===== config.mk =====
export PLATFORM = asap7
export DESIGN_NAME = instruction_sequencer_flat
export DESIGN_NICKNAME = d
export VERILOG_FILES = /design/src/rtl/instruction_sequencer_if.sv /design/src/rtl/instruction_sequencer.sv /design/src/flat_wrapper.sv
export SDC_FILE = /design/constraint.sdc
export NUM_CORES = 1
export LEC_CHECK = 0
export BUFFER_PORTS_ARGS = -buffer_cell BUFx2_ASAP7_75t_R
export CAP_MARGIN = 20
export CORE_MARGIN = 1.5
export CORE_UTILIZATION = 45
export CORNER = WC
export CTS_CLUSTER_DIAMETER = 5
export DETAILED_ROUTE_END_ITERATION = 16
export PLACE_DENSITY = 0.72
export SLEW_MARGIN = 30
export SYNTH_ARGS = -nofsm -noshare
export SYNTH_HDL_FRONTEND = slang
export SYNTH_SLANG_ARGS = --single-unit
export TNS_END_PERCENT = 10

===== constraint.sdc =====
# times in ps, capacitances in fF
create_clock -name clk -period 475 [get_ports clk]
set_clock_uncertainty 5 [all_clocks]
set_input_delay 47.5 -clock clk [delete_from_list [all_inputs] [get_ports clk]]
set_output_delay 47.5 -clock clk [all_outputs]
set_load 2 [all_outputs]

===== src/rtl/instruction_sequencer_if.sv =====
// Instruction-fetch bus between the sequencer and instruction memory.
//   mem_req   : fetch request, held until acknowledged
//   mem_addr  : fetch address (the sequencer's current PC)
//   mem_ack   : mem_rdata is valid this cycle
//   mem_rdata : fetched instruction word
// The master modport is the sequencer side, the slave modport is the memory side.
interface instruction_sequencer_if #(
  parameter int PC_WIDTH    = 8,
  parameter int INSTR_WIDTH = 16
);
  logic                   mem_req;
  logic [PC_WIDTH-1:0]    mem_addr;
  logic                   mem_ack;
  logic [INSTR_WIDTH-1:0] mem_rdata;

  modport master (output mem_req, output mem_addr, input mem_ack, input mem_rdata);
  modport slave  (input mem_req, input mem_addr, output mem_ack, output mem_rdata);
endinterface


===== src/rtl/instruction_sequencer.sv =====
// Multi-cycle fetch/decode/execute controller for the 16-bit datapath.
// Fetches words over the mem bus, drives the instruction-register load
// (IL/IR), sequences the ALU (alu_start/alu_done) and register-file write
// (RW/wr_addr) from the decoded fields, and owns the program counter.
// Ports:
//   clk, reset       : clock; asynchronous active-low reset
//   mem              : fetch bus (master side)
//   IL, IR           : instruction-register load strobe and word
//   opcode/DA/AA/BA  : decoded fields returned by the instruction register
//   alu_start        : one-cycle ALU start; alu_done : ALU result valid
//   RW, wr_addr      : register-file write pulse and address
//   pc, halted       : program counter, stopped on HALT
//   instr_count      : retired-instruction counter (wraps)
module instruction_sequencer #(
  parameter int PC_WIDTH    = 8,
  parameter int INSTR_WIDTH = 16
) (
  input  logic                   clk,
  input  logic                   reset,
  instruction_sequencer_if.master mem,
  output logic                   IL,
  output logic [INSTR_WIDTH-1:0] IR,
  input  logic [3:0]             opcode,
  input  logic [3:0]             DA,
  input  logic [3:0]             AA,
  input  logic [3:0]             BA,
  output logic                   alu_start,
  input  logic                   alu_done,
  output logic                   RW,
  output logic [3:0]             wr_addr,
  output logic [PC_WIDTH-1:0]    pc,
  output logic                   halted,
  output logic [15:0]            instr_count
);

  typedef enum logic [2:0] {
    S_IDLE, S_FETCH, S_LOAD, S_SETTLE, S_DECODE, S_EXEC, S_WRITEBACK, S_HALT
  } state_t;

  localparam logic [3:0] OP_NOP  = 4'h0;
  localparam logic [3:0] OP_JMP  = 4'hE;
  localparam logic [3:0] OP_HALT = 4'hF;

  state_t state, state_next;
  logic   alu_issued;   // set once the first EXEC cycle has passed
  logic   retire;
  logic [7:0]          jmp_field;
  logic [PC_WIDTH-1:0] jmp_target;

  // The {AA,BA} target is zero-extended or truncated to the PC width.
  assign jmp_field  = {AA, BA};
  assign jmp_target = PC_WIDTH'(jmp_field);
  assign mem.mem_addr = pc;

  // Next state and strobes. Strobes are pure state decodes, so at most one
  // of mem_req/IL/alu_start/RW can be high in any cycle.
  always_comb begin
    // NOTE: every output of this block gets a default first; a path that
    // left one unassigned would infer a latch.
    state_next  = state;
    mem.mem_req = 1'b0;
    IL          = 1'b0;
    alu_start   = 1'b0;
    RW          = 1'b0;
    halted      = 1'b0;
    retire      = 1'b0;
    case (state)
      S_IDLE:   state_next = S_FETCH;
      S_FETCH: begin
        mem.mem_req = 1'b1;
        if (mem.mem_ack) state_next = S_LOAD;
      end
      S_LOAD: begin
        IL         = 1'b1;
        state_next = S_SETTLE;
      end
      S_SETTLE: state_next = S_DECODE;
      S_DECODE: begin
        case (opcode)
          OP_NOP, OP_JMP: begin
            retire     = 1'b1;
            state_next = S_FETCH;
          end
          OP_HALT: begin
            retire     = 1'b1;
            state_next = S_HALT;
          end
          default: state_next = S_EXEC;
        endcase
      end
      S_EXEC: begin
        alu_start = !alu_issued;
        // alu_done counts even in the cycle that issues alu_start.
        if (alu_done) state_next = S_WRITEBACK;
      end
      S_WRITEBACK: begin
        RW         = 1'b1;
        retire     = 1'b1;
        state_next = S_FETCH;
      end
      S_HALT:   halted = 1'b1;
      default:  state_next = S_IDLE;
    endcase
  end

  always_ff @(posedge clk or negedge reset) begin
    if (!reset) begin
      state       <= S_IDLE;
      alu_issued  <= 1'b0;
      pc          <= '0;
      IR          <= '0;
      wr_addr     <= '0;
      instr_count <= '0;
    end else begin
      // NOTE: sequential state uses non-blocking assignments so every
      // register samples pre-edge values regardless of statement order.
      state      <= state_next;
      alu_issued <= (state == S_EXEC);
      if (state == S_FETCH && mem.mem_ack) begin
        IR <= mem.mem_rdata;
        pc <= pc + PC_WIDTH'(1);
      end
      if (state == S_DECODE) begin
        wr_addr <= DA;
        // Overrides the post-increment done at fetch.
        if (opcode == OP_JMP) pc <= jmp_target;
      end
      if (retire) instr_count <= instr_count + 16'd1;
    end
  end

endmodule

===== src/flat_wrapper.sv =====
// flat-port wrapper written by rule: the top's interface ports become plain ports
module instruction_sequencer_flat 
#(
  parameter int PC_WIDTH    = 8,
  parameter int INSTR_WIDTH = 16
)
  (clk, reset, IL, IR, opcode, DA, AA, BA, alu_start, alu_done, RW, wr_addr, pc, halted, instr_count, mem_mem_req, mem_mem_addr, mem_mem_ack, mem_mem_rdata);
  instruction_sequencer_if #(.PC_WIDTH(PC_WIDTH), .INSTR_WIDTH(INSTR_WIDTH)) mem_i ();
  input  logic clk;
  input  logic reset;
  output logic IL;
  output logic [INSTR_WIDTH-1:0] IR;
  input  logic [3:0] opcode;
  input  logic [3:0] DA;
  input  logic [3:0] AA;
  input  logic [3:0] BA;
  output logic alu_start;
  input  logic alu_done;
  output logic RW;
  output logic [3:0] wr_addr;
  output logic [PC_WIDTH-1:0] pc;
  output logic halted;
  output logic [15:0] instr_count;
  output wire logic [$bits(mem_i.mem_req)-1:0] mem_mem_req;
  output wire logic [$bits(mem_i.mem_addr)-1:0] mem_mem_addr;
  input wire logic [$bits(mem_i.mem_ack)-1:0] mem_mem_ack;
  input wire logic [$bits(mem_i.mem_rdata)-1:0] mem_mem_rdata;
  assign mem_mem_req = mem_i.mem_req;
  assign mem_mem_addr = mem_i.mem_addr;
  assign mem_i.mem_ack = mem_mem_ack;
  assign mem_i.mem_rdata = mem_mem_rdata;
  instruction_sequencer #(.PC_WIDTH(PC_WIDTH), .INSTR_WIDTH(INSTR_WIDTH)) u_core (.clk(clk), .reset(reset), .mem(mem_i), .IL(IL), .IR(IR), .opcode(opcode), .DA(DA), .AA(AA), .BA(BA), .alu_start(alu_start), .alu_done(alu_done), .RW(RW), .wr_addr(wr_addr), .pc(pc), .halted(halted), .instr_count(instr_count));
endmodule

After elaboration in Yosys (flattened, before gate mapping)
Cells that the tools add are included.
{ "word_totals": {"reg_bits": 48, "out_inout_bits": 57, "in_bits": 36} }
{ "op_classes": {"n_reduce_logical": 9, "muxes": 14, "n_eq_ne": 11, "addsub": 2} }
{ "ops": {"columns": ["cell", "count"], "rows": [
  ["$mux 8", 3],
  ["$pmux 3 s6", 1],
  ["$add 16x1->16 const B", 1],
  ["$eq 3x3->1 const B", 4],
  ["$add 8x1->8 const B", 1],
  ["$eq 4x4->1 const B", 2],
  ["$eq 3x2->1 const B", 2],
  ["$mux 1", 6],
  ["$mux 3", 2],
  ["$pmux 3 s2", 1],
  ["$reduce_bool 6->1", 1],
  ["$logic_not 4->1", 1],
  ["$ne 2x2->1 const B", 2],
  ["$reduce_or 2->1", 2],
  ["$eq 3x1->1 const B", 1],
  ["$logic_not 3->1", 1],
  ["$reduce_and 3->1", 1],
  ["$reduce_or 3->1", 1],
  ["$pmux 1 s2", 1],
  ["$logic_and 1x1->1", 1],
  ["$logic_not 1->1", 1]
]} }

Longest topological paths before layout
Gate-level depths: netlist of the first run.
{ "depth": {"word_depth": 5, "ltp_mapped": 7, "mapped_depth_nobuf": 4} }

Least setup slack after synthesis of the first run
No wires, ideal clock.
{ "synth_timing": {"kind": "reg2reg", "from": "reg u_core.instr_count[0]", "to": "reg u_core.instr_count[11]", "path_stages_with_launch": 6, "arrival_time_ps": 391.4, "t_required_ps": 431.8, "path_slack_ps": 40.4, "setup_ps": 38.2, "cell_sequence": "DFFASRHQNx1 OR4x1 OR5x1 BUFx6f OR5x1 XNOR2x1"} }
{ "synth_between": {"elab_chain_cells": 1} }
{ "synth_rtl": {"columns": ["item", "line_no", "text"], "rows": [
  ["start: declaration", "instruction_sequencer.sv:33", "output logic [15:0] instr_count"],
  ["start signal: assignment", "instruction_sequencer.sv:128", "if (retire) instr_count <= instr_count + 16'd1;"],
  ["$add 16x1->16", "instruction_sequencer.sv:128", null]
]} }
Every way passes these cells.
A chain may end at the register's enable or synchronous reset.

Final worst setup path of the first run
{ "layout_timing": {"from": "reg u_core.state[2]", "to": "out alu_start"} }
{ "layout_between": {"elab_chain_cells": 2} }
{ "layout_rtl": {"columns": ["item", "line_no", "text"], "rows": [
  ["start: declaration", "instruction_sequencer.sv:44", "state_t state, state_next;"],
  ["start signal: assignment", "instruction_sequencer.sv:117", "state <= state_next;"],
  ["$eq 3x3->1", "instruction_sequencer.sv:67", "case (state)"],
  ["$mux 1", "instruction_sequencer.sv:67", null],
  ["end: declaration", "flat_wrapper.sv:17", "output logic alu_start;"]
]} }
Every way passes these cells.

==> results of run 1 <==
==> synthesized netlist by cell type, types with 2 or more instances <==
cell type and instances:
AND5x1 5, OR4x2 3, OA21x2 2, OA211x2 5, NAND2x1 2, AND2x2 22, INVx1 53, OR3x1 17
XNOR2x1 3, BUFx2 18, NOR2x1 8, AO21x1 30, AND3x1 11, OR4x1 9, OR5x1 5, XNOR2x2 14
OR2x2 5, DFFASRHQNx1 48
==> power by group through the flow <==
stage | combinational [mW] | sequential (mW) | clock, mW
2_1_floorplan | 0.176 | 0.174 | 0
3_3_place_gp | 0.238 | 0.177 | 0
3_5_place_dp | 0.239 | 0.178 | 0
4_1_cts | 0.243 | 0.175 | 0.0548
5_1_grt | 0.258 | 0.178 | 0.0573
6_report | 0.245 | 0.175 | 0.0543
==> per-stage QoR <==
step                      setup slack [ps]  util (%)  hold WS, ps  power [mW]  cell area (sq um)
after detailed placement              33.2      58.5         78.9       0.417               47.3
after global routing                  6.88      62.8         5.09       0.493               50.7
final                                 20.8      62.8         6.59       0.474               50.7
after global placement                41.9      58.5         78.6       0.415               47.3
after CTS                             5.15      62.0      0.00394       0.473               50.1
after floorplan                       40.4         -         14.3       0.350               39.6
==> flip-flops by register name, summed over array words and instances (netlist names) <==
name / flops
u_core.IR: 16
u_core.alu_issued: 1
u_core.instr_count: 16
u_core.mem.mem_addr: 8
u_core.state: 3
u_core.wr_addr: 4
==> repair_timing <==
action / 4_1_cts / 5_1_grt
resized for setup: 0 / 1
setup buffers: 0 / 2
hold buffers: 27 / 6
endpoints found under the hold margin: 53 / 36
endpoints found under the setup margin: 0 / 1
==> final cells by class <==
class / count / area share, %
inverters: 53 / 4.60
clock buffers: 7 / 1.52
multi-input cells: 148 / 30.2
repair buffers: 135 / 19.7
well taps: 66 / 3.79
flip-flops and latches: 48 / 35.9
tie cells: 48 / 4.14
clock inverters: 1 / 0.201
==> worst paths after layout <==
path | slack, ps | endpoint | depth (start not counted) | start
min | 7 | u_core.mem.mem_addr[6] | 4 | AA[2]
max in group asynchronous | 319 | u_core.instr_count[6] | 4 | reset
max reg2reg | 21 | u_core.instr_count[11] | 4 | u_core.instr_count[1]
min reg2reg | 95 | u_core.IR[4] | 2 | u_core.IR[4]
min in group asynchronous | 8 | u_core.instr_count[8] | 3 | reset
max | 21 | alu_start | 4 | u_core.state[2]
==> tightest hold or removal path, stage by stage <==
cell and delay [ps]:
BUFx2 23, BUFx2 26, INVx1 13, AOI211x1 22
==> routing by layer <==
metal	wire length (um)	share of wire [%]	track usage, %
M7	0	0	0
M6	0	0	0
M5	37	4.4	1.84
M4	82	9.8	2.78
M3	383	46	13.1
M2	329	39	15.4
==> cells by family (layout without fill, tap and decap cells) <==
logic type	Yosys count	after routing
XOR/XNOR	17	17
AO/OA/AOI/OAI	42	42
AND/OR/NAND/NOR	89	89
buffers and inverters	74	196
other	1	48
flip-flops	48	48
==> flow_metrics.py, run 1 <==
metrics = {
    "logic_synthesis": {
        "synthFlopType": "DFFASRHQNx1",
        "synth-seq-cells": 48,
        "yosys.area.top_type": "DFFASRHQNx1",
        "syn_area_sq_um": 37.6,
        "synth_comb_area_leader": "simple AND/OR/NAND/NOR gates",
        "synth-xor-area-share_pct": 7.38,
        "synthSimpleGateAreaFrac_pct": 22.3,
        "ys_warn_count": 1,
        "synthCells": 271,
        "syn_avg_cell_area_sq_um": 0.139,
        "yosysSeqAreaShare_pct": 48.4,
        "synthAdderAreaFrac_pct": 0,
        "synth_top_area_share_pct": 48.4,
        "synth.area.top_cells": "DFFASRHQNx1, AO21x1, INVx1",
        "ys_async_sr_fraction_pct": 100,
        "synth_compound_area_share_pct": 11.1,
        "yosysUniqueCellTypes": 29,
    },
    "worst_setup_path": {
        "crit_type": "register to output port",
        "arrival_ps": 402,
        "slowest_delay_ps": 128,
        "startpoint_type": "register",
        "cp_top_family": "flip-flops",
        "cp-end-kind": "output port",
        "crit_fanout": 8,
        "crit_buf_inv": 2,
        "crit_path_top_delay_cell": "DFFASRHQNx1",
        "crit_path_cell_trace": "INVx1 > AND3x1 > AND2x2 > BUFx2",
        "cp.required_ps": 423,
    },
    "layout": {
        "layout_common_cells": "BUFx2, INVx1, DFFASRHQNx1, TIEHIx1, AO21x1",
        "stdcell_count": 506,
        "regArea_sq_um": 18.2,
        "drive_gt1_share_pct": 44.5,
        "area_delta_synth_final_pct": 35.1,
        "multi_input_area_sq_um": 15.3,
        "diodes": 0,
        "fill_cells": 442,
        "fin_nets": 475,
        "final_common_cell": "BUFx2",
    },
    "route": {
        "vias_per_cell": 5.92,
        "via_count": 2993,
        "dr.first_iter.drc_count": 79,
        "firstDrtPassIters": 2,
        "ant_nets": 0,
        "routed_wl_um": 833,
        "routedWlPerCell_um": 1.65,
        "drc_errors": 0,
    },
    "power": {
        "switching_share_pct": 38.1,
        "clkPwrFrac_pct": 11.4,
        "irDropWorstVdd_uv": 2300,
        "power.switching_uw": 181,
        "p_leak_nw": 516,
        "power_density_nw_per_um2": 9340,
        "p_seq_share_pct": 36.9,
        "power.internal_uw": 293,
        "combPwrFrac_pct": 51.7,
    },
    "sta": {
        "setup-tns-final_ps": 0,
        "fin_crit_sh_pct": 95.6,
        "setup_viol": 0,
        "fmax_mhz": 2200,
        "hold_viol": 0,
        "grt_setup_unrepaired": "false",
        "slew_violations": 0,
        "layout_min_cycle_time_ps": 454,
        "worst_pin_slew_ps": 150,
        "relSlewSlack_pct": 53.2,
    },
    "die": {
        "rows": 33,
        "initial_core_util_pct": 46.5,
        "io_pins": 93,
        "core_sq_um": 80.8,
        "dieArea_sq_um": 147,
        "die_w_um": 12.1,
        "die_h_um": 12.1,
    },
    "clock_network": {
        "htreeDepth": 2,
        "tritoncts": "done",
        "clock-root-buffer": "BUFx2",
        "cts_sinks": 48,
        "clk_path_buf_depth": 2,
        "numCtsBuffers": 5,
        "clk_pin_slew_ps": 69,
        "insertion_delay_ps": 86,
    },
    "place": {
        "gp_congestion": 0.538,
        "io_buffers": 92,
        "hpwlAfterDp_um": 625,
        "dp_cells": 463,
    },
    "global_route": {
        "grt-ovfl-total": 0,
        "grt_pass1_wl_um": 1330,
        "grt_max_degree": 33,
        "grt_usage_pct": 6.75,
        "grt_pass1_vias": 2738,
    },
    "hold_path": {
        "hp-class": "primary input to register",
    },
    "outcome": {
        "outcome": "finished, final reports clean",
    },
    "job": {
        "cap_violations": 0,
    },
}
Power figures use the tool's default switching activity.
==> run 2, diff against run 1 <==
--- a/config.mk
+++ b/config.mk
@@ -10,6 +10,7 @@
 export CORE_MARGIN = 1.5
 export CORE_UTILIZATION = 45
 export CORNER = WC
+export CTS_BUF_LIST = BUFx4_ASAP7_75t_R BUFx8_ASAP7_75t_R
 export CTS_CLUSTER_DIAMETER = 5
 export DETAILED_ROUTE_END_ITERATION = 16
 export PLACE_DENSITY = 0.72
==> constraint.sdc (replaced) <==
# times in ps, capacitances in fF
create_clock -name clk -period 475 [get_ports clk]
set_clock_uncertainty 5 [all_clocks]
set_input_delay 23.75 -clock clk [delete_from_list [all_inputs] [get_ports clk]]
set_output_delay 23.75 -clock clk [all_outputs]
set_load 2 [all_outputs]
==> flow_metrics.py, run 2 (synthesis results as in run 1) <==
metrics = {
    "outcome": {
        "outcome": "finished, final reports clean",
    },
    "route": {
        "route.m3.wl_um": 381,
        "routed_wl_um": 834,
        "ant_nets": 0,
        "via_count": 2989,
        "highest_layer": "M5",
        "vias_per_cell": 5.87,
        "firstDrtPassIters": 3,
        "dr.first_iter.drc_count": 103,
        "wl_m4_um": 81,
        "drc_errors": 0,
        "routedWlPerCell_um": 1.64,
        "wl_m2_um": 325,
    },
    "layout": {
        "fin_nets": 478,
        "final_common_cell": "BUFx2",
        "stdcell_area_sq_um": 51.0,
        "regArea_sq_um": 18.2,
        "fin_util_pct": 63.1,
        "stdcell_count": 509,
        "fill_cells": 449,
        "multi_input_area_sq_um": 15.3,
        "drive_gt1_share_pct": 44.7,
        "layout_common_cells": "BUFx2, INVx1, DFFASRHQNx1, TIEHIx1, AO21x1",
        "area_delta_synth_final_pct": 35.9,
        "diodes": 0,
    },
    "global_route": {
        "grt_max_degree": 17,
        "grt-ovfl-total": 0,
        "grt_pass1_vias": 2780,
        "grt_usage_pct": 6.88,
        "grt_pass1_wl_um": 1360,
    },
    "clock_network": {
        "clk_pin_slew_ps": 40,
        "tritoncts": "done",
        "htreeDepth": 2,
        "cts_sinks": 48,
        "cts_resized": 0,
        "clock-root-buffer": "BUFx4",
        "clk_path_buf_depth": 2,
        "numCtsBuffers": 5,
        "insertion_delay_ps": 83,
    },
    "die": {
        "die_w_um": 12.1,
        "die_h_um": 12.1,
        "core_sq_um": 80.8,
        "initial_core_util_pct": 46.5,
        "io_pins": 93,
        "dieArea_sq_um": 147,
        "rows": 33,
    },
    "worst_setup_path": {
        "crit_buf_inv": 0,
        "crit_path_top_delay_cell": "OR5x1",
        "cp_top_family": "simple AND/OR/NAND/NOR gates",
        "path_depth": 4,
        "crit_path_cell_trace": "OR4x1 > OR5x1 > OR5x1 > XNOR2x1",
        "arrival_ps": 498,
        "cp.required_ps": 523,
        "startpoint_type": "register",
        "ff2ff_path_depth": 4,
        "crit_fanout": 10,
        "crit_type": "register to register",
        "crit_top_cell": "OR5x1",
        "slowest_delay_ps": 118,
        "r2r_setup_slack_ps": 25,
        "cp-end-kind": "register",
    },
    "power": {
        "p_leak_nw": 520,
        "irDropWorstVdd_uv": 2630,
        "power_density_nw_per_um2": 9220,
    },
    "place": {
        "hpwlAfterDp_um": 632,
        "dpl_cell_area_sq_um": 47.5,
        "dp_cells": 465,
        "gp_congestion": 0.527,
        "io_buffers": 92,
    },
    "sta": {
        "relSlewSlack_pct": 61.3,
        "fin_crit_sh_pct": 94.6,
        "setup_viol": 0,
        "fmax_mhz": 2220,
        "setup-tns-final_ps": 0,
        "worst_pin_slew_ps": 124,
        "grt_setup_unrepaired": "false",
        "timing.hold.ws_ps": 7.76,
        "slew_violations": 0,
        "layout_min_cycle_time_ps": 450,
        "hold_viol": 0,
    },
    "hold_path": {
        "hp-class": "primary input to register",
        "whs_path_depth": 4,
    },
    "job": {
        "cap_violations": 0,
    },
}
[run 2: cell count changes in the layout (fill, tap and decap cells not counted), sizes merged]
cell	before	now
BUF	142	145
[run 2: layout make-up]
cell class,instances,area share (%)
Sequential cell,48,35.6
Multi-Input combinational cell,148,30.0
Timing Repair Buffer,138,20.2
Inverter,53,4.54
Tie cell,48,4.11
Tap cell,66,3.77
Clock buffer,7,1.54
Clock inverter,1,0.171
[run 2: per-layer routing]
layer	track usage, %	up-vias
M3	13.0	206
M7	0	-
M5	2.53	0
M2	15.8	1570
M4	2.51	49
M1	-	1164
M6	0	0
[run 2: worst register-to-register path, delay by kind of cell, from the launching register on]
family / cells / stage delay (ps)
simple gates: 3 / 279
flops: 1 / 114
xor+xnor: 1 / 21
[run 2: path summary, 6_finish.rpt]
path | from | to
worst max-delay path | u_core.instr_count[1] | u_core.instr_count[11]
worst min-delay path | AA[0] | u_core.mem.mem_addr[4]
worst max register to register | u_core.instr_count[1] | u_core.instr_count[11]
worst min register to register | u_core.IR[2] | u_core.IR[2]
max in group asynchronous | reset | u_core.IR[8]
min in group asynchronous | reset | u_core.instr_count[2]
[run 2: timing repair]
item                                   CTS  global route
endpoints found under the hold margin   59             0
setup buffers                            0             0
hold buffers                            36             0
[run 2: per-stage QoR]
stage          total power [mW]  setup WS, ps
3_5_place_dp              0.417          32.0
6_report                  0.470          25.5
5_1_grt                   0.491          16.7
4_1_cts                   0.474          27.4
3_3_place_gp              0.414          40.3
2_1_floorplan             0.350          40.4
[run 2: power by group]
group / switching, mW / total, mW / internal [mW]
Combinational: 0.123 / 0.243 / 0.119
Clock: 0.0288 / 0.0530 / 0.0242
Sequential: 0.0257 / 0.175 / 0.149
==> run 3, diff against run 2 <==
--- a/config.mk
+++ b/config.mk
@@ -5,6 +5,7 @@
 export SDC_FILE = /design/constraint.sdc
 export NUM_CORES = 1
 export LEC_CHECK = 0
+export ABC_AREA = 1
 export BUFFER_PORTS_ARGS = -buffer_cell BUFx2_ASAP7_75t_R
 export CAP_MARGIN = 20
 export CORE_MARGIN = 1.5
@@ -13,7 +14,7 @@
 export CTS_BUF_LIST = BUFx4_ASAP7_75t_R BUFx8_ASAP7_75t_R
 export CTS_CLUSTER_DIAMETER = 5
 export DETAILED_ROUTE_END_ITERATION = 16
-export PLACE_DENSITY = 0.72
+export PLACE_DENSITY = 0.71
 export SLEW_MARGIN = 30
 export SYNTH_ARGS = -nofsm -noshare
 export SYNTH_HDL_FRONTEND = slang
==> flow_metrics.py, run 3 <==
metrics = {
    "power": {
        "p_leak_nw": 601,
        "irDropWorstVdd_uv": 2970,
        "power_density_nw_per_um2": 8280,
    },
    "sta": {
        "setup_slack_ps": 26.2,
        "worst_pin_slew_ps": 185,
        "grt_setup_unrepaired": "false",
        "setup_viol": 0,
        "slew_violations": 0,
        "setup-tns-final_ps": 0,
        "timing.hold.ws_ps": 4.04,
        "hold_viol": 0,
        "fin_crit_sh_pct": 94.5,
        "relSlewSlack_pct": 42.2,
        "layout_min_cycle_time_ps": 449,
        "fmax_mhz": 2230,
    },
    "layout": {
        "fin_nets": 565,
        "fin_util_pct": 61.8,
        "regArea_sq_um": 18.2,
        "multi_input_area_sq_um": 21.2,
        "diodes": 0,
        "stdcell_area_sq_um": 59.3,
        "final_common_cell": "BUFx2",
        "drive_gt1_share_pct": 40.0,
        "area_delta_synth_final_pct": 34.1,
        "layout_common_cells": "BUFx2, INVx1, NOR2x1",
        "fill_cells": 514,
    },
    "worst_setup_path": {
        "crit_type": "register to register",
        "cp.required_ps": 529,
        "r2r_setup_slack_ps": 26,
        "rr_endpoint": "u_core.mem.mem_addr[7]",
        "ff2ff_path_depth": 6,
        "startpoint_type": "register",
        "cp-end-kind": "register",
        "regToRegStartpoint": "u_core.state[0]",
        "arrival_ps": 503,
        "crit_fanout": 8,
    },
    "clock_network": {
        "clock-root-buffer": "BUFx4",
        "htreeDepth": 2,
        "clk_path_buf_depth": 2,
        "clk_pin_slew_ps": 44,
        "numCtsBuffers": 5,
        "cts_resized": 0,
        "tritoncts": "done",
        "cts_sinks": 48,
        "insertion_delay_ps": 85,
    },
    "die": {
        "io_pins": 93,
        "die_w_um": 12.9,
        "dieArea_sq_um": 167,
        "initial_core_util_pct": 46.1,
        "core_sq_um": 96.1,
        "rows": 36,
        "die_h_um": 12.9,
    },
    "route": {
        "wl_m4_um": 104,
        "via_count": 3372,
        "routedWlPerCell_um": 1.56,
        "drc_errors": 0,
        "ant_nets": 0,
        "firstDrtPassIters": 3,
        "wl_m2_um": 367,
        "route.m3.wl_um": 439,
        "routed_wl_um": 941,
        "vias_per_cell": 5.60,
        "dr.first_iter.drc_count": 42,
    },
    "place": {
        "gp_congestion": 0.526,
        "preCtsSetupSlack_ps": 36.6,
        "hpwlAfterDp_um": 696,
        "dpl_cell_area_sq_um": 53.9,
        "io_buffers": 92,
    },
    "global_route": {
        "grt_pass1_vias": 3233,
        "grt_pass1_wl_um": 1530,
        "grt-ovfl-total": 0,
        "grt_max_degree": 33,
        "grt_usage_pct": 6.97,
    },
    "logic_synthesis": {
        "syn_area_sq_um": 44.3,
        "synth_top_area_share_pct": 41.1,
        "ys_async_sr_fraction_pct": 100,
        "synth.most_common_cell": "INVx1",
        "synthFlopType": "DFFASRHQNx1",
        "synth.area.top_cells": "DFFASRHQNx1, NOR2x1, NAND2x1",
        "yosysSeqAreaShare_pct": 41.1,
        "synth_commonest_cells": "INVx1, NOR2x1, DFFASRHQNx1, NAND2x1, AO21x1",
        "ys_warn_count": 1,
        "yosys.area.top_type": "DFFASRHQNx1",
        "synthCells": 327,
        "synth-seq-cells": 48,
        "yosysUniqueCellTypes": 32,
        "syn_avg_cell_area_sq_um": 0.135,
    },
    "hold_path": {
        "min_to": "u_core.state[2]",
        "min-delay-start": "alu_done",
        "whs_path_depth": 5,
        "hp-class": "primary input to register",
    },
    "job": {
        "cap_violations": 0,
    },
    "outcome": {
        "outcome": "finished, final reports clean",
    },
}
[run 3: worst max-delay path by stage]
| stage | slack, ps | start | cells after the start | to |
|---|---|---|---|---|
| final | 26 | u_core.state[0] | 6 | u_core.mem.mem_addr[7] |
| after global routing | 10 | u_core.state[0] | 6 | u_core.mem.mem_addr[7] |
| after CTS | 11 | u_core.state[1] | 6 | u_core.mem.mem_addr[7] |
| after detailed placement | 37 | u_core.state[0] | 6 | u_core.instr_count[10] |
| after global placement | 40 | u_core.state[0] | 6 | u_core.instr_count[10] |
| after floorplan | 71 | u_core.state[2] | 7 | u_core.instr_count[7] |
[run 3: stage by stage]
| step | instances | power, mW |
|---|---|---|
| final | 602 | 0.491 |
| after global routing | 602 | 0.514 |
| after CTS | 599 | 0.491 |
| after detailed placement | 530 | 0.432 |
| after global placement | 530 | 0.429 |
| after floorplan | 374 | 0.377 |
[run 3: cell families (layout without fill, tap and decap cells)]
| kind of cell | count (synthesis) | in the layout | share of synthesized area, % |
|---|---|---|---|
| xor+xnor | 11 | 11 | 4.02 |
| simple gates | 131 | 131 | 29.9 |
| flops | 48 | 48 | 41.1 |
| compound gates | 58 | 58 | 14.0 |
| other cells | 1 | 48 | 0.0988 |
| buf+inv | 78 | 234 | 10.9 |
[run 3: routing by layer]
layer / track usage, % / vias up / part of all wire, %
M1: - / 1340 / -
M2: 16.4 / 1802 / 39
M3: 13.6 / 193 / 47
M4: 2.44 / 37 / 11
M5: 1.65 / 0 / 3.1
M6: 0 / 0 / 0
M7: 0 / - / 0
[run 3: worst max-delay path: stages, from the launching register on]
cell and delay (ps):
DFFASRHQNx1 145, INVx4 34, AND4x1 96, BUFx2 61, OAI21x1 24, NAND3x1 24
BUFx2 32
[run 3: cell type report]
| class | count | area share, % |
|---|---|---|
| multi-input combinational | 200 | 35.7 |
| sequential | 48 | 30.7 |
| timing repair buffer | 164 | 20.4 |
| inverter | 62 | 4.84 |
| tap | 72 | 3.54 |
| tie | 48 | 3.54 |
| clock buffer | 5 | 0.860 |
| clock inverter | 3 | 0.467 |
[run 3: power breakdown]
part | internal [mW] | total, mW | switching (mW) | leakage, nW
clock network | 0.0179 | 0.0513 | 0.0334 | 12.8
logic | 0.124 | 0.268 | 0.143 | 478
registers | 0.139 | 0.172 | 0.0327 | 111
[run 3: repair_timing]
action                                  4_1_cts  5_1_grt
setup buffers                                 0        3
endpoints found under the setup margin        0        1
hold buffers                                 61        0
endpoints found under the hold margin        55        0
